<file path="src/rtl/midi_encoder.sv">
// midi_encoder: queues note/param events and serialises them as 3-byte MIDI messages over a byte handshake.
// Optional running status (status reuse, note-off as note-on vel 0, idle expiry) under MIDI_RUNNING_STATUS_EN.
module midi_encoder #(
    parameter logic [3:0] CHANNEL        = 4'd0,
    parameter int         FIFO_DEPTH     = 4,
    parameter int         RS_IDLE_CYCLES = 25_000_000
) (
    input  logic       clk,
    input  logic       reset,
    input  logic       event_valid,
    output logic       event_ready,
    input  logic [1:0] event_kind,
    input  logic [6:0] note,
    input  logic [6:0] velocity,
    output logic       byte_valid,
    input  logic       byte_ready,
    output logic [7:0] MIDIbyte,
    output logic       busy
);
    localparam int AW = $clog2(FIFO_DEPTH);
    localparam int CW = AW + 1;

    typedef enum logic [1:0] {IDLE, SEND_STATUS, SEND_DATA1, SEND_DATA2} state_t;

    state_t        state_q, state_d;
    logic [15:0]   mem_q [FIFO_DEPTH];
    logic [15:0]   mem_d [FIFO_DEPTH];
    logic [AW-1:0] wr_q, wr_d, rd_q, rd_d;
    logic [CW-1:0] cnt_q, cnt_d;
    logic [7:0]    st_q, st_d, d1_q, d1_d, d2_q, d2_d;
    logic          push, pop, empty, full, skip;
    logic [15:0]   head;
    logic [1:0]    hkind;
    logic [7:0]    hstatus, hd2;

    assign empty       = cnt_q == '0;
    assign full        = cnt_q == CW'(FIFO_DEPTH);
    assign event_ready = !full;
    assign push        = event_valid && !full;
    assign pop         = state_q == IDLE && !empty;
    assign head        = mem_q[rd_q];
    assign hkind       = head[15:14];
    assign byte_valid  = state_q != IDLE;
    assign busy        = !empty || byte_valid;
    assign MIDIbyte    = state_q == SEND_STATUS ? st_q :
                         state_q == SEND_DATA1  ? d1_q :
                         state_q == SEND_DATA2  ? d2_q : 8'h00;

`ifdef MIDI_RUNNING_STATUS_EN
    logic [7:0]  last_q, last_d;
    logic [31:0] idle_q, idle_d;

    // Note-off travels as note-on with velocity 0 so it can share running status.
    assign hstatus = {hkind[1] ? 4'hB : 4'h9, CHANNEL};
    assign hd2     = hkind == 2'b00 ? 8'h00 : {1'b0, head[6:0]};
    assign skip    = hstatus == last_q;

    always_comb begin
        last_d = last_q;
        idle_d = idle_q;
        if (state_q == SEND_STATUS && byte_ready)
            last_d = st_q;
        if (pop)
            idle_d = '0;
        else if (state_q == IDLE && empty) begin
            if (idle_q >= 32'(RS_IDLE_CYCLES - 1))
                last_d = 8'h00;
            else
                idle_d = idle_q + 32'd1;
        end
    end

    always_ff @(posedge clk or posedge reset) begin
        if (reset) begin
            last_q <= 8'h00;
            idle_q <= '0;
        end else begin
            last_q <= last_d;
            idle_q <= idle_d;
        end
    end
`else
    logic unused_rs;

    assign unused_rs = RS_IDLE_CYCLES[0];
    assign hstatus   = {hkind[1] ? 4'hB : hkind[0] ? 4'h9 : 4'h8, CHANNEL};
    assign hd2       = {1'b0, head[6:0]};
    assign skip      = 1'b0;
`endif

    always_comb begin
        mem_d   = mem_q;
        state_d = state_q;
        st_d    = st_q;
        d1_d    = d1_q;
        d2_d    = d2_q;
        if (push)
            mem_d[wr_q] = {event_kind, note, velocity};
        wr_d  = wr_q + AW'(push);
        rd_d  = rd_q + AW'(pop);
        cnt_d = cnt_q + CW'(push) - CW'(pop);
        unique case (state_q)
            IDLE: begin
                // Reserved kinds are popped without touching the holding register.
                if (pop && hkind != 2'b11) begin
                    st_d    = hstatus;
                    d1_d    = {1'b0, head[13:7]};
                    d2_d    = hd2;
                    state_d = skip ? SEND_DATA1 : SEND_STATUS;
                end
            end
            SEND_STATUS: if (byte_ready) state_d = SEND_DATA1;
            SEND_DATA1:  if (byte_ready) state_d = SEND_DATA2;
            SEND_DATA2:  if (byte_ready) state_d = IDLE;
        endcase
    end

    always_ff @(posedge clk or posedge reset) begin
        if (reset) begin
            mem_q   <= '{default: '0};
            state_q <= IDLE;
            wr_q    <= '0;
            rd_q    <= '0;
            cnt_q   <= '0;
            st_q    <= 8'h00;
            d1_q    <= 8'h00;
            d2_q    <= 8'h00;
        end else begin
            mem_q   <= mem_d;
            state_q <= state_d;
            wr_q    <= wr_d;
            rd_q    <= rd_d;
            cnt_q   <= cnt_d;
            st_q    <= st_d;
            d1_q    <= d1_d;
            d2_q    <= d2_d;
        end
    end
endmodule

</file>
<file path="config.mk">
export PLATFORM = ihp-sg13g2
export DESIGN_NAME = midi_encoder
export DESIGN_NICKNAME = d
export VERILOG_FILES = /design/src/rtl/midi_encoder.sv
export SDC_FILE = /design/constraint.sdc
export NUM_CORES = 1
export LEC_CHECK = 0
export BUFFER_PORTS_ARGS = -buffer_cell sg13g2_buf_2
export CORE_ASPECT_RATIO = 1.5
export CORE_MARGIN = 24
export CORE_UTILIZATION = 41
export CTS_BUF_LIST = sg13g2_buf_8
export DETAILED_ROUTE_END_ITERATION = 6
export GPL_TIMING_DRIVEN = 0
export PLACE_DENSITY_LB_ADDON = 0.3
export SLEW_MARGIN = 40
export SYNTH_ARGS = -nofsm -noshare
export SYNTH_HDL_FRONTEND = slang
export SYNTH_SLANG_ARGS = --single-unit
</file>
<file path="constraint.sdc">
create_clock -name clk -period 3.6 [get_ports clk]
set_clock_uncertainty 0.05 [all_clocks]
set_input_delay 0.72 -clock clk [delete_from_list [all_inputs] [get_ports clk]]
set_output_delay 0.72 -clock clk [all_outputs]
set_load 0.02 [all_outputs]
</file>
Word level (Yosys, flattened, before mapping)
Index checks and enable logic that the tools add are counted.

storage, ports and cells
  bits in registers = 91
  latch bits = 0
  bits in writable memories = 0
  memory bits (read-only) = 0
  bits of input ports = 20
  output and inout port bits = 11
  word-level logic and storage cells = 57
  memories = 0

operators by class
  add/sub/neg operators = 4
  multipliers = 0
  div/mod/pow operators = 0
  magnitude comparators = 3
  eq/ne operators = 9
  shift operators = 0
  multiplexer cells = 16
  bitwise operators = 2
  reduce and logical (&&, ||, !) cells = 12

operators by type and width
  cell                                                      number
  bitwise mux 64 bit                                        1
  2-to-1 mux 16 bit                                         3
  binary-select mux 16 bit (select 2 bit)                   1
  demux 16 bit (select 2 bit)                               1
  2-to-1 mux 7 bit                                          2
  2-to-1 mux 2 bit                                          5
  2-to-1 mux 8 bit                                          1
  != test 2 bit, second input constant                      4
  case mux 2 bit (4 select lines)                           1
  greater-or-equal comparator 3 bit, second input constant  2
  inverter 2 -> 3 bit                                       2
  adder 2 x 1 -> 2 bit                                      2
  equality test 2 bit, second input constant                2
  logical AND 1 bit                                         4
  AND reduction 4 bit                                       1
  adder 3 x 1 -> 3 bit                                      1
  equality test 3 bit, second input constant                1
  zero test 3 bit                                           1
  < comparator 3 x 1 -> 1 bit, second input constant        1
  subtractor 3 x 1 -> 3 bit                                 1
  equality test 2 x 1 -> 1 bit, second input constant       1
  zero test 1 bit                                           2
  zero test 2 bit                                           1
  != test 2 x 1 -> 1 bit, second input constant             1
  other kinds (4)                                           4

Logic depth before layout (Yosys ltp)
Gate-level depths: netlist (run 1).

  word-level depth = 8
  depth in mapped cells = 7
  gate-level depth less buffers = 5

Worst setup path before layout (run 1)
No wires, ideal clock.

  kind = input port to flip-flop
  start = input port event_valid
  end = register mem_q[48] in the netlist's numbering
  setup time = 0.123 ns
  data arrival time = 1.448 ns
  required time = 3.427 ns
  setup slack = 1.979 ns
  cell stages on the path = 5
  path buffers = 1
  cell sequence = inv_1 a21o_1 nor3_2 buf_8 mux2_2

between the ends
  longest elaborated chain between the ends = 1

RTL lines
  element                 line  source
  start: declaration      10    input logic event_valid,
  logical AND 1 bit       39    assign push = event_valid && !full;
  end signal: assignment  129   mem_q <= mem_d;
  end: declaration        26    logic [15:0] mem_q [FIFO_DEPTH];

No other way between the ends.
A chain may end at the register's enable or synchronous reset.

Worst setup path in the final report (run 1)
  start = register state_q[0]
  end = output port MIDIbyte[5]

between the ends
  longest elaborated chain between the ends = 4
  elaborated cells on any way between the ends = 6
  classes of those cells = eq/ne: 3; mux: 3

RTL lines
  element                   line  source
  start: declaration        25    state_t state_q, state_d;
  start signal: assignment  130   state_q <= state_d;
  equality test 2 bit       47    state_q == SEND_DATA2 ? d2_q : 8'h00;
  2-to-1 mux 7 bit          47
  2-to-1 mux 7 bit          46    state_q == SEND_DATA1 ? d1_q :
  2-to-1 mux 8 bit (*)      45    assign MIDIbyte = state_q == SEND_STATUS ? st_q :
  end: declaration          17    output logic [7:0] MIDIbyte,

Mark *: on every way between the ends. The rest lies on a longest branch, timed or not.

==> reports/qor.yml, run 1 <==
grt_pass1_vias: 2687
final_core_util_pct: 47.84
via_per_inst: 6.670
ir_drop_v: 0.003646
syn_nets: 289
cts_setup_buffers: 0
ant_nets: 0
n_antenna_cell: 0
setup-violations-final: 0
grt_max_degree: 17
metal4_usage_pct: 0
rsz0062_at_grt: "no"
globalplace.congestion: 0.4505
setup_tns_ps: 0
cts.repair.resized: 0
grt.busiest_layer: "Metal2"
hold_path.class: "flip-flop to flip-flop"
crit_type: "flip-flop to primary output"
io_pins: 31
synthCells: 269
start_kind: "flip-flop"
drive_gt1_share_pct: 22.99
clk_latency_ps: 230
ys_types: 30
avgSynthCellArea_um2: 27.57
cts_buffers: 17
cts_tree: "built"
ys_seq_area_share_pct: 59.44
htree_levels: 4
die_h_um: 212.7
endpoint_kind: "primary output"
hpwl_um: 9080
outcome: "finished with violations"
num_tap_cells: 0
cp_max_fo: 8
clock_sinks: 90
max_freq_mhz: 488.7
dieArea_um2: 33570
grt_first_pass_wirelength_um: 19160
hold_violations: 0
fp.dieW_um: 157.8
start_util_pct: 42.69
cts-root-buf: "buf_8"
num_vias: 2321
drv_cap: 0
layout_common_cells: "dfrbpq_1 (90), mux2_1 (69), buf_2 (34)"
power_density_nw_per_um2: 492.1
holdWs_ps: 235.0
wirelength_um: 12120
grtUsageTotal_pct: 5.354
place_area_um2: 7878
drtIter0Drc: 91
cp_data_required_time_ps: 2830
arrival_ps: 1280
min_period_ps: 2046
antenna_found_initial: 0
ys_seq_elements: 90
syn_to_final_growth_pct: 12.06
coreArea_um2: 17370
fin_crit_sh_pct: 56.84
fp-row-count: 42
drc: 0
syn_area_um2: 7417
metal3_usage_pct: 8.468
port_buffers: 30
p_leak_nw: 625.3
failed_checks: "fanout limit"
tightest_slew_ps: 447.9
nets: 364
cts_buffer_depth: 2
overflow: 0
fanout_violations: 1
drt_pass1_iterations: 4
metal2_usage_pct: 13.43
clk_pin_slew_ps: 30
yosys_warnings: 1
relSlewSlack_pct: 82.14
ctsHoldBuffers: 0
slew_viol_final: 0
final_common_cell: "dfrbpq_1"
wl_per_cell_um: 34.84
design_area_um2: 8312
fill_cells: 958
==> logic make-up (layout without fill, tap and decap cells) <==
| logic type | after synthesis | in the layout | share of synthesized area, % |
|---|---|---|---|
| AOI/OAI and AO/OA | 15 | 15 | 2.175 |
| xor gates and xnor gates | 6 | 6 | 1.174 |
| buffers and inverters | 28 | 107 | 4.061 |
| DFF | 90 | 90 | 59.44 |
| muxes | 101 | 101 | 29.40 |
| and+or+nand+nor | 29 | 29 | 3.743 |
==> final timing paths <==
| path | startpoint | to | slack (ps) | cells after the start |
|---|---|---|---|---|
| min | st_q[7] | st_q[7] | 230 | 1 |
| max reg2reg | cnt_q[0] | mem_q[53] | 1710 | 8 |
| max | state_q[0] | MIDIbyte[5] | 1550 | 6 |
| min in group asynchronous | reset | state_q[0] | 860 | 3 |
| max in group asynchronous | reset | d1_q[4] | 2080 | 5 |
| min reg2reg | st_q[7] | st_q[7] | 230 | 1 |
==> synth_stat cells <==
master,count,area [µm²]
buf_1,4,29.03
and4_1,1,14.52
mux4_1,16,609.6
nand3b_1,1,12.70
nor2_1,2,14.52
nor2_2,3,32.66
inv_1,12,65.32
a22oi_1,4,43.39
nand3_1,1,9.072
nand2_1,4,29.03
mux2_1,69,1252
dfrbpq_1,90,4409
xnor2_1,5,72.58
buf_8,6,141.5
a221oi_1,1,14.52
a21oi_2,1,14.52
nand2b_1,1,9.072
buf_4,2,29.03
a21o_1,2,25.40
a21oi_1,5,45.36
o21ai_1,2,18.14
nor2b_1,3,27.22
nor3_2,1,16.33
xor2_1,1,14.52
mux2_2,16,319.3
nor3_1,4,36.29
or2_1,1,9.072
and3_1,1,12.70
and2_1,6,54.43
buf_2,4,36.29
==> flip-flops by register name, indices dropped and copies added (netlist names) <==
signal,cells
cnt_q,3
d1_q,7
d2_q,7
mem_q,64
rd_q,2
st_q,3
state_q,2
wr_q,2
==> worst max-delay path, cell delays in order, from the launching register on <==
cell      delay [ps]
dfrbpq_1         210
buf_1            150
buf_1            230
mux2_1           230
a22oi_1           90
inv_1             40
buf_2            100
==> power by group <==
| group | internal (W) | switching (W) |
|---|---|---|
| combinational | 0.000790 | 0.000474 |
| clock | 0.000349 | 0.000249 |
| sequential | 0.00205 | 0.000179 |
| total | 0.00319 | 0.000902 |
==> area by class of cell <==
class | instances | area (µm²) | share of cell area (%)
Inverter | 12 | 65.32 | 0.7859
Multi-Input combinational cell | 151 | 2707 | 32.57
Clock inverter | 6 | 32.66 | 0.3929
Buffer | 16 | 235.9 | 2.838
Clock buffer | 17 | 401.0 | 4.824
Sequential cell | 90 | 4409 | 53.05
Timing Repair Buffer | 56 | 460.9 | 5.545
==> through the flow <==
stage               worst slack (ps)  total power, W  std cells
CTS                             1523        0.004123        348
finish                          1554        0.004090        348
detailed placement              1346        0.003521        325
floorplan                       1067        0.003199        269
global route                    1414        0.004287        348
global placement               449.2        0.003474        299
==> layer usage <==
metal	wire length (µm)	vias up	part of all wire [%]
Metal5	0	-	0
Metal4	102	0	0.84
Metal3	5228	15	43
Metal2	6793	1082	56
Metal1	-	1224	-
Power figures use the tool's default switching activity.
==> run 2: changes to the inputs <==
- clock period: 3.6 -> 1.7 ns (I/O delays scaled with it)
==> run 2 against run 1 <==
Effect of this change: the run still ends with fanout limit unresolved; sequential power increased by 110%; register-to-register slack lost 1600 ps; clock power rose by 110%; combinational power rose by 120%; non-clock buffer count rose by 3; cell count increased by 0.86%; first-iteration DRC count is 4.4% higher; sequential share of layout area shrank 0.30 points; global-route usage about the same; total power is 110% higher; final area up 0.57%; critical endpoint unchanged.
==> reports/qor.yml, run 2 (synthesis gave the netlist of run 1 again) <==
finalWorstSetupSlack_ps: 119.0  # -1435 ps
drive_gt1_share_pct: 25.07  # +2.1 points
slew_viol_final: 0  # unchanged
drt_pass1_iterations: 4  # unchanged
top_layer: "Metal4"
p_total_w: 0.008707  # +110%
start_kind: "flip-flop"
switching_share_pct: 22.19  # +0.13 points
num_tap_cells: 0  # unchanged
num_vias: 2392  # +3.1%
drtIter0Drc: 95  # +4.4%
clk_latency_ps: 230  # about the same
fp.dieW_um: 157.8  # unchanged
wl_per_cell_um: 35.18  # +0.99%
fin_crit_sh_pct: 93.00
cts_tree: "built"
grt_first_pass_wirelength_um: 18920  # -1.2%
die_h_um: 212.7  # unchanged
dieArea_um2: 33570  # unchanged
endpoint_kind: "primary output"
crit_type: "flip-flop to primary output"
final_common_cell: "dfrbpq_1"
cts_buffer_depth: 2  # unchanged
metal3_length_um: 5413  # +3.5%
via_per_inst: 6.815  # +2.2%
combPwrFrac_pct: 31.3  # +0.4 points
grt_pass1_vias: 2676  # -0.41%
holdWs_ps: 233.3  # -1.702 ps
tightest_slew_ps: 307.1  # -140.8 ps
cts-root-buf: "buf_8"
fanout_violations: 1  # unchanged
placedCellCount: 326  # +0.31%
globalplace.congestion: 0.4556  # +1.1%
drv_cap: 0  # unchanged
power.share.clock_pct: 14.5  # about the same
outcome: "finished with violations"
syn_to_final_growth_pct: 12.70
nets: 367  # +0.82%
largest_register: "mem_q"
io_pins: 31  # unchanged
layoutNonFillerInstCount: 351  # +0.86%
grt_max_degree: 17  # unchanged
grtUsageTotal_pct: 5.321  # -0.033 points
fill_cells: 962  # +0.42%
hold_path.class: "input pin to flip-flop"
ant_nets: 0  # unchanged
min_period_ps: 1581
metal4_length_um: 57  # -44%
p_int_w: 0.006774  # +110%
largest_register_ffs: 64  # unchanged
max_freq_mhz: 632.5
top_regs: "mem_q (64), d1_q (7), d2_q (7)"
hpwl_um: 9214  # +1.5%
htree_levels: 4  # unchanged
overflow: 0  # unchanged
metal2_length_um: 6877  # +1.2%
arrival_ps: 1190  # -90 ps
layout_common_cells: "dfrbpq_1 (90), mux2_1 (69), buf_2 (39)"
clk_pin_slew_ps: 30  # about the same
n_antenna_cell: 0  # unchanged
fp-row-count: 42  # unchanged
cp_data_required_time_ps: 1310  # -1520 ps
ir_drop_v: 0.006674  # +83%
p_leak_nw: 623.3  # -0.31%
antenna_found_initial: 0  # unchanged
failed_checks: "fanout limit"
ctsHoldBuffers: 0  # unchanged
p_sw_w: 0.001932  # +110%
rsz0062_at_grt: "no"
cp_max_fo: 8  # unchanged
hold_violations: 0  # unchanged
setup-violations-final: 0  # unchanged
coreArea_um2: 17370  # unchanged
dpl_worst_slack_ps: -245.4  # -1592 ps
cts_buffers: 17  # unchanged
drc: 0  # unchanged
final_core_util_pct: 48.11  # +0.27 points
wirelength_um: 12350  # +1.9%
clock_sinks: 90  # unchanged
start_util_pct: 42.69  # unchanged
relSlewSlack_pct: 87.75  # +5.6 points
seqPwrFrac_pct: 54.2  # -0.3 points
power_density_nw_per_um2: 1042  # +110%
port_buffers: 30  # unchanged
## run 2: cell count changes in the layout (fill, tap and decap cells not counted)
cell and change:
buf_2 +5, buf_4 +2, buf_1 -4, inv_2 +1, inv_1 -1
## run 2: area by class of cell
cell class	instances	area, µm²	share of cell area, %
flip-flops and latches	90	4409	52.75
multi-input cells	151	2707	32.39
repair buffers	59	506.2	6.056
clock buffers	17	401.0	4.797
plain buffers	16	235.9	2.822
inverters	12	67.13	0.8031
clock inverters	6	32.66	0.3907
## run 2: final timing paths
path	cells past startpoint	start	slack [ps]	to
worst max register to register	8	rd_q[0]	140	d2_q[4]
worst min register to register	1	st_q[7]	240	st_q[7]
min in group asynchronous	4	reset	560	state_q[1]
worst max-delay path	6	state_q[0]	120	MIDIbyte[5]
worst min-delay path	2	byte_ready	230	state_q[0]
max in group asynchronous	5	reset	650	mem_q[24]
## run 2: power groups by stage
stage | clock, W | sequential (W) | combinational, W
5_1_grt | 0.00136 | 0.00480 | 0.00295
6_report | 0.00126 | 0.00471 | 0.00273
3_5_place_dp | 0 | 0.00475 | 0.00273
2_1_floorplan | 0 | 0.00461 | 0.00215
3_3_place_gp | 0 | 0.00474 | 0.00262
4_1_cts | 0.00128 | 0.00473 | 0.00275
## run 2: metal layers
layer	vias to the layer above	global-route usage (%)
Metal1	1227	-
Metal2	1147	13.42
Metal3	18	8.362
Metal4	0	0
Metal5	-	0
## run 2: critical path: stages (launching register included)
cell	delay (ps)
dfrbpq_1	210
buf_1	160
buf_2	170
mux2_1	190
a22oi_1	90
inv_1	50
buf_2	100
## run 2: repair_timing
action	4_1_cts	5_1_grt
endpoints found under the setup margin	24	41
setup buffers	1	1
gates resized for setup	3	6
pin swaps	1	0
## run 2: stage by stage
stage,TNS (ps),instance area (µm²)
finish,0,8359
floorplan,0,7419
global route,0,8359
detailed placement,-3268,7887
global placement,-5374,7691
CTS,0,8334
==> run 3: changes to the inputs <==
- BUFFER_PORTS_ARGS: -buffer_cell sg13g2_buf_2 -> unset
- CELL_PAD_IN_SITES_DETAIL_PLACEMENT: unset -> 1
- CELL_PAD_IN_SITES_GLOBAL_PLACEMENT: unset -> 1
- DONT_BUFFER_PORTS: unset -> 1
- SETUP_SLACK_MARGIN: unset -> 0.3
==> run 3 against run 2 <==
Effect of this change: critical endpoint unchanged; the flow still finishes with violations (fanout limit); highest routed layer unchanged; die area did not move; total power increased by 2.8%; non-clock buffer count is 15 lower; largest cell class unchanged.
==> reports/qor.yml, run 3 (synthesis gave the netlist of run 1 again) <==
hold_depth: 1  # -1
drc: 0  # unchanged
start_util_pct: 42.69  # unchanged
cts_tree: "built"
coreArea_um2: 17370  # unchanged
p_total_w: 0.008947  # +2.8%
wirelength_um: 13120  # +6.2%
hold_path.class: "input pin to flip-flop"
arrival_ps: 960  # -230 ps
die_h_um: 212.7  # unchanged
drv_cap: 0  # unchanged
crit_cells: 5  # -1
endpoint_kind: "primary output"
hpwl_um: 9637  # +4.6%
top_regs: "mem_q (64), d1_q (7), d2_q (7)"
ctsHoldBuffers: 0  # unchanged
fp.dieW_um: 157.8  # unchanged
min_period_ps: 1347  # -233.6 ps
outcome: "finished with violations"
grt_max_degree: 17  # unchanged
grt_first_pass_wirelength_um: 19620  # +3.7%
rsz0062_at_grt: "yes"
clk_latency_ps: 230  # about the same
antenna_found_initial: 0  # unchanged
drive_gt1_share_pct: 22.32  # -2.7 points
layout_common_cells: "dfrbpq_1 (88), mux2_1 (69), buf_8 (32)"
ant_nets: 0  # unchanged
cp_top_family: "buffers and inverters"
cts_buffers: 17  # unchanged
drt_pass1_iterations: 4  # unchanged
htree_levels: 4  # unchanged
grtUsageTotal_pct: 5.598  # +0.28 points
crit_type: "flip-flop to primary output"
dpl_worst_slack_ps: -240.9  # +4.522 ps
num_tap_cells: 0  # unchanged
dieArea_um2: 33570  # unchanged
cp_data_required_time_ps: 1310  # about the same
cts_buffer_depth: 2  # unchanged
slowest_stage: "dfrbpq_2"
cp_common_cell: "buf_8"
setup_tns_ps: 0  # unchanged
drtIter0Drc: 91  # -4.2%
ir_drop_v: 0.005167  # -23%
largest_register: "mem_q"
final_common_cell: "dfrbpq_1"
slew_viol_final: 0  # unchanged
cts-root-buf: "buf_8"
start_kind: "flip-flop"
fanout_violations: 1  # unchanged
globalplace.congestion: 0.4454  # -2.2%
max_freq_mhz: 742.2  # +17%
overflow: 0  # unchanged
holdWs_ps: 153.0  # -80.29 ps
io_pins: 31  # unchanged
critical_path.cell_chain: "buf_8 -> buf_8 -> mux2_1 -> a22oi_1 -> inv_2"
worst-path-buf-inv: 3  # -1
syn_to_final_growth_pct: 13.97
fp-row-count: 42  # unchanged
relSlewSlack_pct: 90.44  # +2.7 points
cpPeakStageDelay_ps: 200  # about the same
grt_pass1_vias: 2580  # -3.6%
hold_violations: 0  # unchanged
place_area_um2: 7630  # -3.3%
fin_crit_sh_pct: 79.26  # -14 points
via_per_inst: 6.863  # +0.71%
setup-violations-final: 0  # unchanged
finalWorstSetupSlack_ps: 352.7  # +233.6 ps
design_area_um2: 8453  # +1.1%
wl_per_cell_um: 39.04  # +11%
largest_register_ffs: 64  # unchanged
power_density_nw_per_um2: 1058  # +1.6%
failed_checks: "fanout limit"
p_leak_nw: 599.6  # -3.8%
tightest_slew_ps: 239.7  # -67.36 ps
port_buffers: 0  # -100%
clk_pin_slew_ps: 30  # about the same
nets: 352  # -4.1%
r2r.worst_path.cells: 6  # -2
num_vias: 2306  # -3.6%
clock_sinks: 90  # unchanged
n_antenna_cell: 0  # unchanged
cp_max_fo: 8  # unchanged
fill_cells: 1021  # +6.1%
-- run 3: area by class of cell --
| type | count | area (µm²) | area share (%) |
|---|---|---|---|
| Multi-Input combinational cell | 151 | 2718 | 32.15 |
| Sequential cell | 90 | 4413 | 52.20 |
| Inverter | 12 | 72.58 | 0.8586 |
| Clock inverter | 6 | 32.66 | 0.3863 |
| Clock buffer | 17 | 401.0 | 4.744 |
| Buffer | 16 | 293.9 | 3.477 |
| Timing Repair Buffer | 44 | 522.5 | 6.182 |
-- run 3: per-stage QoR --
step	utilization (%)	instances
global placement	42.70	269
finish	48.65	336
floorplan	-	269
global route	48.65	336
CTS	47.78	328
detailed placement	43.91	298
-- run 3: timing repair --
action,4_1_cts,5_1_grt
resized for setup,35,13
setup endpoints to repair,68,59
pin swaps,4,3
gates cloned,0,0
setup buffers,7,8
-- run 3: final timing paths --
kind,slack [ps],startpoint,to
max in group asynchronous,770,reset,cnt_q[2]
max,350,state_q[0],MIDIbyte[5]
min in group asynchronous,500,reset,mem_q[58]
min,150,byte_ready,state_q[0]
min reg2reg,230,st_q[7],st_q[7]
max reg2reg,370,rd_q[0],d2_q[5]
-- run 3: metal layers --
layer | share of wire [%] | GRT usage (%) | wire, µm
Metal2 | 56 | 14.61 | 7407
Metal3 | 41 | 8.404 | 5436
Metal4 | 2.1 | 0 | 273
Metal5 | 0 | 0 | 0
-- run 3: worst reg2reg max path: stages, from the launching register on --
cell      delay (ps)
dfrbpq_2         190
buf_8             80
buf_16            70
buf_1            190
buf_2            250
mux4_1           280
mux2_1           110
-- run 3: where the power goes --
part           switching (W)  internal [W]
Combinational        0.00109       0.00188
Clock               0.000523      0.000738
Sequential          0.000378       0.00434
